[config.mk]
export PLATFORM = ihp-sg13g2
export DESIGN_NAME = detector_sentido
export DESIGN_NICKNAME = d
export VERILOG_FILES = /design/src/rtl/detector_pkg.sv /design/src/rtl/antirrebote.sv /design/src/rtl/detector_sentido.sv
export SDC_FILE = /design/constraint.sdc
export NUM_CORES = 1
export LEC_CHECK = 0
export BUFFER_PORTS_ARGS = -buffer_cell sg13g2_buf_2
export CAP_MARGIN = 20
export CORE_AREA = 18 18 81 84
export CTS_BUF_LIST = sg13g2_buf_8
export DETAILED_ROUTE_END_ITERATION = 12
export DIE_AREA = 0 0 99 102
export SYNTH_ARGS = -nofsm -noshare
export SYNTH_HDL_FRONTEND = slang
export SYNTH_SLANG_ARGS = --single-unit
[constraint.sdc]
create_clock -name clk -period 0.8 [get_ports clk]
set_input_delay 0.12 -clock clk [delete_from_list [all_inputs] [get_ports clk]]
set_output_delay 0.12 -clock clk [all_outputs]
set_load 0.01 [all_outputs]
[src/rtl/detector_pkg.sv]
// Shared definitions for the parking direction decoder: FSM state encoding
// and the up/down command codes understood by the occupancy counter.
package detector_pkg;

  // Decoder states; REPOSO must stay 0 and FALLA 7 for the counter side.
  typedef enum logic [2:0] {
    REPOSO = 3'd0,
    E1     = 3'd1,
    E2     = 3'd2,
    E3     = 3'd3,
    S1     = 3'd4,
    S2     = 3'd5,
    S3     = 3'd6,
    FALLA  = 3'd7
  } estado_t;

  // Counter command codes, bit0 = Z0 (up), bit1 = Z1 (down); 2'b11 unused.
  localparam logic [1:0] Z_MANTENER = 2'b00;
  localparam logic [1:0] Z_SUBIR    = 2'b01;
  localparam logic [1:0] Z_BAJAR    = 2'b10;

endpackage

[src/rtl/antirrebote.sv]
// One light-barrier input: 2-FF synchroniser followed, when the macro
// DETECTOR_ANTIRREBOTE_EN is defined, by a stability filter that only
// accepts a new level after DEB_CICLOS consecutive identical samples.
module antirrebote #(
  parameter int DEB_CICLOS = 4
) (
  input  logic clk,
  input  logic rst,
  input  logic d,
  output logic q
);

  // Only 4-bit stability counters are provided.
  if (DEB_CICLOS < 2 || DEB_CICLOS > 15) begin : g_rango_invalido
    $error("antirrebote: DEB_CICLOS must be within 2..15");
  end

  logic [1:0] sync_q, sync_d;

  // Shift the asynchronous sensor into the clock domain.
  always_comb begin
    sync_d = {sync_q[0], d};
  end

  // Synchroniser register.
  always_ff @(posedge clk) begin
    if (rst) sync_q <= 2'b00;
    else     sync_q <= sync_d;
  end

`ifdef DETECTOR_ANTIRREBOTE_EN
  logic [3:0] cnt_q, cnt_d;
  logic       out_q, out_d;

  // Count how long the synchronised level has differed from the output.
  always_comb begin
    cnt_d = cnt_q;
    out_d = out_q;
    if (sync_q[1] == out_q) begin
      cnt_d = 4'd0;
    end else if (cnt_q == 4'(DEB_CICLOS - 1)) begin
      out_d = sync_q[1];
      cnt_d = 4'd0;
    end else begin
      cnt_d = cnt_q + 4'd1;
    end
  end

  // Stability counter and filtered output register.
  always_ff @(posedge clk) begin
    if (rst) begin
      cnt_q <= 4'd0;
      out_q <= 1'b0;
    end else begin
      cnt_q <= cnt_d;
      out_q <= out_d;
    end
  end

  assign q = out_q;
`else
  assign q = sync_q[1];
`endif

endmodule

[src/rtl/detector_sentido.sv]
// Vehicle direction decoder: tracks the A(outer)/B(inner) barrier pattern,
// issues one-cycle count-up (Z0) / count-down (Z1) commands, rejects entries
// when the lot is full and drives the entry barrier.
// Optional input debounce is enabled with the macro DETECTOR_ANTIRREBOTE_EN.
module detector_sentido
  import detector_pkg::*;
#(
  parameter int DEB_CICLOS = 4
) (
  input  logic clk,
  input  logic rst,
  input  logic a,
  input  logic b,
  input  logic lleno,
  output logic Z0,
  output logic Z1,
  output logic barrera,
  output logic rechazo,
  output logic error
);

  logic       as_s, bs_s;
  logic [1:0] sens;

  estado_t    estado_q, estado_d;
  logic [1:0] cmd_q, cmd_d;
  logic       rechazo_q, rechazo_d;
  logic       error_q, error_d;
  logic       barrera_q, barrera_d;

  antirrebote #(.DEB_CICLOS(DEB_CICLOS)) u_ant_a (
    .clk (clk),
    .rst (rst),
    .d   (a),
    .q   (as_s)
  );

  antirrebote #(.DEB_CICLOS(DEB_CICLOS)) u_ant_b (
    .clk (clk),
    .rst (rst),
    .d   (b),
    .q   (bs_s)
  );

  assign sens = {as_s, bs_s};

  // Next-state and registered-output decode of the sensor pattern.
  always_comb begin
    estado_d  = estado_q;
    cmd_d     = Z_MANTENER;
    rechazo_d = 1'b0;
    case (estado_q)
      REPOSO: begin
        if (sens == 2'b10)      estado_d = E1;
        else if (sens == 2'b01) estado_d = S1;
        else if (sens == 2'b11) estado_d = FALLA;
      end
      E1: begin
        if (sens == 2'b11)      estado_d = E2;
        else if (sens == 2'b00) estado_d = REPOSO;
        else if (sens == 2'b01) estado_d = FALLA;
      end
      E2: begin
        if (sens == 2'b01)      estado_d = E3;
        else if (sens == 2'b10) estado_d = E1;
        else if (sens == 2'b00) estado_d = FALLA;
      end
      E3: begin
        if (sens == 2'b00) begin
          estado_d = REPOSO;
          // lleno only matters in the completion cycle itself.
          if (lleno) rechazo_d = 1'b1;
          else       cmd_d     = Z_SUBIR;
        end else if (sens == 2'b11) begin
          estado_d = E2;
        end else if (sens == 2'b10) begin
          estado_d = FALLA;
        end
      end
      S1: begin
        if (sens == 2'b11)      estado_d = S2;
        else if (sens == 2'b00) estado_d = REPOSO;
        else if (sens == 2'b10) estado_d = FALLA;
      end
      S2: begin
        if (sens == 2'b10)      estado_d = S3;
        else if (sens == 2'b01) estado_d = S1;
        else if (sens == 2'b00) estado_d = FALLA;
      end
      S3: begin
        if (sens == 2'b00) begin
          estado_d = REPOSO;
          // The counter saturates at 0 by itself, so exit always counts down.
          cmd_d    = Z_BAJAR;
        end else if (sens == 2'b11) begin
          estado_d = S2;
        end else if (sens == 2'b01) begin
          estado_d = FALLA;
        end
      end
      FALLA: begin
        if (sens == 2'b00) estado_d = REPOSO;
      end
      default: estado_d = REPOSO;
    endcase
    // Registered copy of "next state is FALLA" equals "state is FALLA".
    error_d   = (estado_d == FALLA);
    barrera_d = ~lleno;
  end

  // State and output registers.
  always_ff @(posedge clk) begin
    if (rst) begin
      estado_q  <= REPOSO;
      cmd_q     <= Z_MANTENER;
      rechazo_q <= 1'b0;
      error_q   <= 1'b0;
      barrera_q <= 1'b0;
    end else begin
      estado_q  <= estado_d;
      cmd_q     <= cmd_d;
      rechazo_q <= rechazo_d;
      error_q   <= error_d;
      barrera_q <= barrera_d;
    end
  end

  assign Z0      = cmd_q[0];
  assign Z1      = cmd_q[1];
  assign rechazo = rechazo_q;
  assign error   = error_q;
  assign barrera = barrera_q;

endmodule

==> flow_metrics.env, run 1 <==
export IMPL_report_final_slew_viol_count=0
export IMPL_finalSetupViolations=0
export IMPL_worst_setup_path_type="reg -> reg"
export IMPL_cts_buffer_depth=2
export IMPL_synth_area_sq_mm=0.001165
export IMPL_wl_um=1972
export IMPL_rows=17
export IMPL_metal3_usage=0.04385
export IMPL_end_kind="flip-flop"
export IMPL_grt_use_metal4=0
export IMPL_cap_violations=0
export IMPL_critPathMaxStageDelay_ns=0.21
export IMPL_vdd_ir_drop_max_uv=5251
export IMPL_cp_arrival_ns=0.79
export IMPL_io_buffers=9
export IMPL_drt_iter0_markers=75
export IMPL_hold_buffers=0
export IMPL_drc=0
export IMPL_drive_above_1_share=0.2547
export IMPL_path_cells="buf_8 > nor2_2 > a21o_1 > a22oi_1 > a21oi_1"
export IMPL_cts_tree="built"
export IMPL_grtUsagemetal2=0.07804
export IMPL_cpMaxStageDelayCell="dfrbpq_2"
export IMPL_num_antenna_cells=0
export IMPL_ys_ff_latch=12
export IMPL_wire_per_inst_um=18.60
export IMPL_period_needed_ns=0.7891
export IMPL_p_leak_nw=158.5
export IMPL_r2r_end="estado_q[0]"
export IMPL_hp_class="in -> reg"
export IMPL_die_y_um=102
export IMPL_drtAntennaViolNets=0
export IMPL_busiest_layer="Metal2"
export IMPL_final_cell_mix="buf_1, tiehi, buf_2"
export IMPL_final_nets=113
export IMPL_placed_cells=100
export IMPL_crit_end="estado_q[0]"
export IMPL_initial_core_util=0.2905
export IMPL_grt_overflow=0
export IMPL_dp_slack_ns=-0.02592
export IMPL_rr_startpoint="u_ant_a.sync_q[1]"
export IMPL_nFillCells=276
export IMPL_dp_hpwl_um=1486
export IMPL_grt_pass1_vias=550
export IMPL_rsz0062_at_grt="true"
export IMPL_antenna_found_initial=0
export IMPL_setup_ws_ns=0.01088
export IMPL_core_area_sq_mm=0.004010
export IMPL_path_max_fanout=6
export IMPL_nWellTaps=0
export IMPL_reg2reg_slack_ns=0.01
export IMPL_max_slew_worst_pin_slew_ns=0.1641
export IMPL_track_usage=0.02962
export IMPL_synth_seq_area_share=0.5047
export IMPL_io_pins=10
export IMPL_syn_area_per_cell_sq_um=16.88
export IMPL_start_kind="flip-flop"
export IMPL_fin_cells=106
export IMPL_max_freq_ghz=1.267
export IMPL_drv_fanout=0
export IMPL_ys_warn_count=1
export IMPL_finalClockSkew_ns=0.002318
export IMPL_final_common_cell="buf_1"
export IMPL_clockRootBuffer="buf_8"
export IMPL_hold_viol=0
export IMPL_required_ns=0.80
export IMPL_cts_sinks=12
export IMPL_htree_num_levels=1
export IMPL_dr_pass1_iters=4
export IMPL_clk_pin_slew_ns=0.03
export IMPL_synthToLayoutAreaGrowth_pct=31.62
export IMPL_status="finished, final reports clean"
export IMPL_final_cell_area_sq_mm=0.001533
export IMPL_rr_worst_depth=5
export IMPL_clk_insertion_delay_late_ns=0.13
export IMPL_finalCritPeriodShare=0.9864
export IMPL_powerDensity_mw_per_mm2=913.2
export IMPL_grt_pass1_wl_um=3153
export IMPL_place_congestion=0.4589
export IMPL_die_x_um=99
export IMPL_cts_buffers_inserted=3
export IMPL_vias_per_cell=5.226
export IMPL_die_area_sq_mm=0.01010
export IMPL_relSlewSlack=0.9346
export IMPL_post_dp_cell_area_sq_mm=0.001403
export IMPL_grt_max_degree=8
export IMPL_startpoint="u_ant_a.sync_q[1]"
export IMPL_vias=554
export IMPL_syn_instance_count=69
export IMPL_netlist_cell_type_count=25
Yosys cell counts:
| cell type | number | area [sq um] |
|---|---|---|
| or3_1 | 1 | 12.70 |
| and4_1 | 1 | 14.52 |
| a21oi_1 | 4 | 36.29 |
| nand3_1 | 1 | 9.072 |
| o21ai_1 | 3 | 27.22 |
| tiehi | 1 | 7.258 |
| or2_1 | 2 | 18.14 |
| nor2_1 | 8 | 58.06 |
| inv_1 | 2 | 10.89 |
| and3_1 | 2 | 25.40 |
| nand2_1 | 5 | 36.29 |
| nor2b_1 | 5 | 45.36 |
| nor2_2 | 1 | 10.89 |
| a21o_1 | 5 | 63.50 |
| buf_4 | 1 | 14.52 |
| buf_1 | 1 | 7.258 |
| nor2b_2 | 1 | 12.70 |
| nand3b_1 | 1 | 12.70 |
| nand2b_1 | 3 | 27.22 |
| buf_8 | 2 | 47.17 |
| a221oi_1 | 2 | 29.03 |
| inv_2 | 1 | 7.258 |
| dfrbpq_1 | 12 | 587.9 |
| nor4_1 | 1 | 10.89 |
| a22oi_1 | 3 | 32.55 |
cell type report:
class,instances,area [sq um],share of cell area
sequential,12,596.9,0.3893
timing repair buffer,27,263.1,0.1716
clock buffer,3,70.76,0.04615
multi-input combinational,49,497.1,0.3243
inverter,3,18.14,0.01183
tie,12,87.09,0.05680
report_power, final:
| part | total [mW] | switching, mW | internal [mW] |
|---|---|---|---|
| registers | 0.856 | 0.0132 | 0.843 |
| clock network | 0.417 | 0.140 | 0.276 |
| logic | 0.128 | 0.0609 | 0.0666 |
| total | 1.40 | 0.215 | 1.19 |
worst min path at each step:
stage                        endpoint         startpoint  slack, ns  cells past startpoint
global placement    u_ant_a.sync_q[1]  u_ant_a.sync_q[0]       0.25                      1
CTS                           barrera              lleno       0.11                      2
global route                  barrera              lleno       0.12                      2
floorplan                     barrera              lleno       0.17                      1
finish                        barrera              lleno       0.12                      2
detailed placement            barrera              lleno       0.25                      2
per-stage QoR:
| step | hold WS (ns) | power, mW | utilization | TNS, ns |
|---|---|---|---|---|
| floorplan | 0.1729 | 0.9341 | - | 0 |
| global placement | 0.2486 | 0.9684 | 0.3498 | -0.02882 |
| detailed placement | 0.2487 | 0.9709 | 0.3498 | -0.04239 |
| CTS | 0.1119 | 1.394 | 0.3688 | 0 |
| global route | 0.1222 | 1.453 | 0.3824 | -0.07611 |
| finish | 0.1189 | 1.400 | 0.3824 | 0 |
worst max-delay path: cells and delay by family (launching register included):
family | cells | cell delay [ns]
AO/OA/AOI/OAI | 3 | 0.28
buffers and inverters | 1 | 0.09
flip-flops | 1 | 0.21
AND/OR/NAND/NOR | 1 | 0.09
metal layers:
layer	vias up	wire (um)
Metal3	8	720
Metal2	238	1211
Metal1	308	-
Metal4	0	39
Metal5	-	0
logic make-up (layout without fill, tap and decap cells):
kind of cell           count (synthesis)  after routing  synth area share
buffers and inverters                  7             33           0.07477
AND/OR/NAND/NOR                       32             32            0.2524
other                                  1             12          0.006231
AO/OA/AOI/OAI                         17             17            0.1619
flip-flops                            12             12            0.5047
sequential cells by signal, indices dropped and copies added, names as in the netlist:
name            flops
cmd_q               2
u_ant_b.sync_q      2
u_ant_a.sync_q      2
barrera             1
rechazo             1
estado_q            3
error               1
timing repair:
action / in CTS / in global routing
setup buffers: 0 / 3
endpoints found under the hold margin: 0 / 0
pin swaps: 0 / 5
setup endpoints to repair: 3 / 5
resized for setup: 3 / 6
No activity file was read; power rests on OpenSTA's default activity.
==> inputs of run 2 (changes only) <==
--- a/config.mk
+++ b/config.mk
@@ -11,6 +11,7 @@
 export CTS_BUF_LIST = sg13g2_buf_8
 export DETAILED_ROUTE_END_ITERATION = 12
 export DIE_AREA = 0 0 99 102
+export PLACE_DENSITY_LB_ADDON = 0.08
 export SYNTH_ARGS = -nofsm -noshare
 export SYNTH_HDL_FRONTEND = slang
 export SYNTH_SLANG_ARGS = --single-unit
==> run 2 against run 1 <==
Effect of this change: non-clock buffer count shrank 1; fmax shrank 0.31%; total power shrank 0.10%; critical path depth is the same; final cell count shrank 0.94%; utilization shrank 1.0 points; global-route usage grew 0.094 points; critical endpoint is now error; largest power group unchanged.
==> flow_metrics.env, run 2 (synthesized netlist as in run 1, its figures left out) <==
export IMPL_io_buffers=9
export IMPL_cts_buffer_depth=2
export IMPL_end_kind="flip-flop"
export IMPL_max_slew_worst_pin_slew_ns=0.1441
export IMPL_worst_setup_path_type="reg -> reg"
export IMPL_antenna_found_initial=0
export IMPL_start_kind="flip-flop"
export IMPL_startpoint="estado_q[2]"
export IMPL_power_frac_comb=0.084
export IMPL_finalSetupViolations=0
export IMPL_num_antenna_cells=0
export IMPL_synthToLayoutAreaGrowth_pct=28.04
export IMPL_relSlewSlack=0.9425
export IMPL_initial_core_util=0.2905
export IMPL_p_leak_nw=162.2
export IMPL_pwr_share_seq=0.613
export IMPL_rsz0062_at_grt="true"
export IMPL_largest_register="estado_q"
export IMPL_largest_reg_flops=3
export IMPL_finalClockSkew_ns=0.0006646
export IMPL_p_clk_frac=0.303
export IMPL_cts_tree="built"
export IMPL_r2r_end="error"
export IMPL_io_pins=10
export IMPL_grt_pass1_wl_um=3225
export IMPL_switching_share=0.1566
export IMPL_required_ns=0.79
export IMPL_hold_buffers=0
export IMPL_p_switching_mw=0.2191
export IMPL_drive_above_1_share=0.2476
export IMPL_grt_max_degree=9
export IMPL_drc=0
export IMPL_die_x_um=99
export IMPL_track_usage=0.03056
export IMPL_final_cell_mix="buf_1, tiehi, buf_2"
export IMPL_clk_insertion_delay_late_ns=0.13
export IMPL_hold_viol=0
export IMPL_place_congestion=0.4541
export IMPL_finalCritPeriodShare=0.9895
export IMPL_dp_hpwl_um=1456
export IMPL_grt_overflow=0
export IMPL_rows=17
export IMPL_rr_worst_depth=5
export IMPL_wire_per_inst_um=19.20
export IMPL_power_mw=1.399
export IMPL_path_max_fanout=7
export IMPL_dr_pass1_iters=4
export IMPL_clk_pin_slew_ns=0.03
export IMPL_grt_pass1_vias=574
export IMPL_hold_start="lleno"
export IMPL_die_area_sq_mm=0.01010
export IMPL_nWellTaps=0
export IMPL_core_area_sq_mm=0.004010
export IMPL_htree_num_levels=1
export IMPL_post_route_util=0.3719
export IMPL_cap_violations=0
export IMPL_die_y_um=102
export IMPL_crit_end="error"
export IMPL_final_common_cell="buf_1"
export IMPL_powerDensity_mw_per_mm2=937.8
export IMPL_cts_sinks=12
export IMPL_status="finished, final reports clean"
export IMPL_drtAntennaViolNets=0
export IMPL_clockRootBuffer="buf_8"
export IMPL_max_freq_ghz=1.263
export IMPL_power_internal_mw=1.179
export IMPL_vdd_ir_drop_max_uv=6161
export IMPL_cts_buffers_inserted=3
export IMPL_drt_iter0_markers=39
export IMPL_report_final_slew_viol_count=0
export IMPL_wl_um=2016
export IMPL_cp_arrival_ns=0.78
export IMPL_period_needed_ns=0.7916
export IMPL_drv_fanout=0
export IMPL_vias=537
export IMPL_rr_startpoint="estado_q[2]"
export IMPL_vias_per_cell=5.114
export IMPL_reg2reg_slack_ns=0.008
export IMPL_final_nets=112
export IMPL_hp_class="in -> reg"
## run 2: cell types whose count changed in the layout (fill, tap and decap cells not counted)
| cell | delta |
|---|---|
| a21oi_1 | +1 |
| a21oi_2 | -1 |
| buf_1 | -1 |
| buf_2 | +2 |
| buf_8 | -2 |
## run 2: worst min path at each step
stage | depth (start not counted) | slack, ns | to
floorplan | 1 | 0.17 | barrera
global placement | 2 | 0.25 | barrera
detailed placement | 2 | 0.25 | barrera
CTS | 2 | 0.11 | barrera
global route | 2 | 0.12 | barrera
finish | 2 | 0.12 | barrera
## run 2: metal layers
metal	vias up	wire length, um	track usage
Metal5	-	0	0
Metal4	0	52	0
Metal3	4	853	0.04942
Metal2	224	1111	0.07522
Metal1	309	-	-
## run 2: worst max-delay path: stages (launching register included)
cell and delay (ns):
dfrbpq_2 0.22, buf_1 0.09, nor2b_2 0.04, nand3b_1 0.10, a21o_1 0.12, a221oi_1 0.08
## run 2: what timing repair did
item                                    CTS  global route
resized for setup                         4             6
endpoints found under the setup margin    4             5
pin swaps                                 0             4
setup buffers                             0             3
## run 2: power groups by stage
stage          Clock (mW)  Combinational, mW  Sequential (mW)
6_report            0.423              0.117            0.858
5_1_grt             0.464              0.133            0.860
4_1_cts             0.436              0.105            0.856
3_5_place_dp            0              0.105            0.860
3_3_place_gp            0              0.108            0.861
2_1_floorplan           0             0.0798            0.854
## run 2: stage by stage
| step | area (sq um) | setup TNS [ns] | hold WS, ns | cells | setup WS [ns] |
|---|---|---|---|---|---|
| detailed placement | 1368 | -0.07263 | 0.2486 | 99 | -0.02731 |
| global route | 1491 | -0.1994 | 0.1164 | 105 | -0.07371 |
| finish | 1491 | 0 | 0.1167 | 105 | 0.008419 |
| global placement | 1368 | -0.1708 | 0.2487 | 99 | -0.05680 |
| CTS | 1446 | 0 | 0.1123 | 102 | 0.007533 |
| floorplan | 1245 | 0 | 0.1729 | 80 | 0.04708 |
## run 2: layout make-up
class                      instances  area [sq um]
fill                             267          2518
sequential                        12         596.9
multi-input combinational         49         491.7
timing repair buffer              26         226.8
tie                               12         87.09
clock buffer                       3         70.76
inverter                           3         18.14
==> inputs of run 3 (changes only) <==
--- a/config.mk
+++ b/config.mk
@@ -12,6 +12,7 @@
 export DETAILED_ROUTE_END_ITERATION = 12
 export DIE_AREA = 0 0 99 102
 export PLACE_DENSITY_LB_ADDON = 0.08
+export SETUP_SLACK_MARGIN = 0.05
 export SYNTH_ARGS = -nofsm -noshare
 export SYNTH_HDL_FRONTEND = slang
 export SYNTH_SLANG_ARGS = --single-unit
==> run 3 against run 2 <==
Effect of this change: setup slack gained 0.028 ns; wire length down 3.4%; worst hold slack better by 0.0071 ns; die area stayed put; critical endpoint is now estado_q[2]; largest cell class unchanged.
==> flow_metrics.env, run 3 (synthesized netlist as in run 1, its figures left out) <==
export IMPL_wire_per_inst_um=18.03
export IMPL_setup_ws_ns=0.03603
export IMPL_nFillCells=268
export IMPL_p_leak_nw=159.4
export IMPL_route_metal4_wl_um=14
export IMPL_status="finished, final reports clean"
export IMPL_holdWs_ns=0.1238
export IMPL_synthToLayoutAreaGrowth_pct=32.55
export IMPL_cap_violations=0
export IMPL_power_frac_comb=0.089
export IMPL_finalClockSkew_ns=0.003996
export IMPL_period_needed_ns=0.7640
export IMPL_drive_above_1_share=0.2685
export IMPL_final_common_cell="buf_1"
export IMPL_grt_pass1_wl_um=3254
export IMPL_track_usage=0.02952
export IMPL_htree_num_levels=1
export IMPL_p_clk_frac=0.305
export IMPL_hp_class="in -> reg"
export IMPL_pwr_share_seq=0.606
export IMPL_multiInputGateArea_sq_um=509.8
export IMPL_cts_buffers_inserted=3
export IMPL_antenna_found_initial=0
export IMPL_worstHoldPathCells=2
export IMPL_vias_per_cell=5.046
export IMPL_io_pins=10
export IMPL_drtAntennaViolNets=0
export IMPL_reg2reg_slack_ns=0.04
export IMPL_cts_buffer_depth=2
export IMPL_max_freq_ghz=1.309
export IMPL_hold_buffers=0
export IMPL_hold_viol=0
export IMPL_switching_share=0.1596
export IMPL_final_cell_area_sq_mm=0.001544
export IMPL_drc=0
export IMPL_grt_overflow=0
export IMPL_grt_pass1_vias=567
export IMPL_wl_metal3_um=772
export IMPL_final_nets=114
export IMPL_place_congestion=0.4561
export IMPL_fin_cells=108
export IMPL_io_buffers=9
export IMPL_wl_um=1947
export IMPL_dr_pass1_iters=3
export IMPL_nWellTaps=0
export IMPL_vdd_ir_drop_max_uv=3230
export IMPL_rows=17
export IMPL_register_area_sq_um=596.9
export IMPL_required_ns=0.81
export IMPL_final_cell_mix="buf_1, tiehi, buf_2"
export IMPL_grt_max_degree=9
export IMPL_largest_register="estado_q"
export IMPL_die_x_um=99
export IMPL_clk_pin_slew_ns=0.03
export IMPL_relSlewSlack=0.9528
export IMPL_start_kind="flip-flop"
export IMPL_power_internal_mw=1.190
export IMPL_path_max_fanout=6
export IMPL_num_antenna_cells=0
export IMPL_end_kind="flip-flop"
export IMPL_largest_reg_flops=3
export IMPL_die_y_um=102
export IMPL_placed_cells=99
export IMPL_initial_core_util=0.2905
export IMPL_cts_tree="built"
export IMPL_metal2_length_um=1160
export IMPL_cts_sinks=12
export IMPL_clk_insertion_delay_late_ns=0.13
export IMPL_max_slew_worst_pin_slew_ns=0.1183
export IMPL_tns_ns=0
export IMPL_clockRootBuffer="buf_8"
export IMPL_finalCritPeriodShare=0.9550
export IMPL_post_dp_cell_area_sq_mm=0.001381
export IMPL_core_area_sq_mm=0.004010
export IMPL_post_route_util=0.3851
export IMPL_power_mw=1.416
export IMPL_dp_hpwl_um=1503
export IMPL_finalSetupViolations=0
export IMPL_dp_slack_ns=-0.02983
export IMPL_drt_iter0_markers=25
export IMPL_report_final_slew_viol_count=0
export IMPL_drv_fanout=0
export IMPL_rsz0062_at_grt="true"
export IMPL_die_area_sq_mm=0.01010
export IMPL_cp_arrival_ns=0.77
export IMPL_worst_setup_path_type="reg -> reg"
export IMPL_vias=545
export IMPL_p_switching_mw=0.2260
export IMPL_rr_worst_depth=5
export IMPL_powerDensity_mw_per_mm2=916.9
## run 3: changes by cell type in the layout (fill, tap and decap cells not counted)
cell / before / now
buf_2: 12 / 11
nand2_2: 0 / 1
nor4_2: 0 / 1
buf_1: 13 / 15
inv_1: 2 / 3
nor2_2: 1 / 2
nor2_1: 8 / 7
nor4_1: 1 / 0
nand2_1: 5 / 4
buf_8: 4 / 5
## run 3: layout make-up
cell class,instances,area share
multi-input combinational,49,0.3302
clock buffer,3,0.04583
inverter,3,0.01175
sequential,12,0.3866
tie,12,0.05640
clock inverter,1,0.003525
timing repair buffer,28,0.1657
## run 3: final timing paths
kind	from	to
worst max-delay path	estado_q[2]	estado_q[2]
worst min register to register	u_ant_a.sync_q[0]	u_ant_a.sync_q[1]
worst max register to register	estado_q[2]	estado_q[2]
worst min-delay path	lleno	barrera
## run 3: layer usage
layer | share of wire | vias up | track usage
Metal5 | 0 | - | 0
Metal4 | 0.0072 | 0 | 0
Metal3 | 0.40 | 2 | 0.04459
Metal2 | 0.60 | 228 | 0.07663
Metal1 | - | 315 | -
## run 3: what timing repair did
action	in CTS	in global routing
pin swaps	3	0
gates cloned	0	0
resized for setup	9	2
setup buffers	5	0
setup endpoints to repair	7	7
## run 3: power by group through the flow
stage / clock network [mW] / registers [mW] / logic (mW)
finish: 0.431 / 0.858 / 0.126
global placement: 0 / 0.861 / 0.113
floorplan: 0 / 0.855 / 0.0799
global route: 0.465 / 0.860 / 0.141
CTS: 0.446 / 0.857 / 0.125
detailed placement: 0 / 0.861 / 0.111
## run 3: critical path: stages, from the launching register on
cell,delay (ns)
dfrbpq_2,0.21
buf_8,0.09
nor2_2,0.07
nand2b_1,0.09
a21o_1,0.12
a21oi_1,0.06
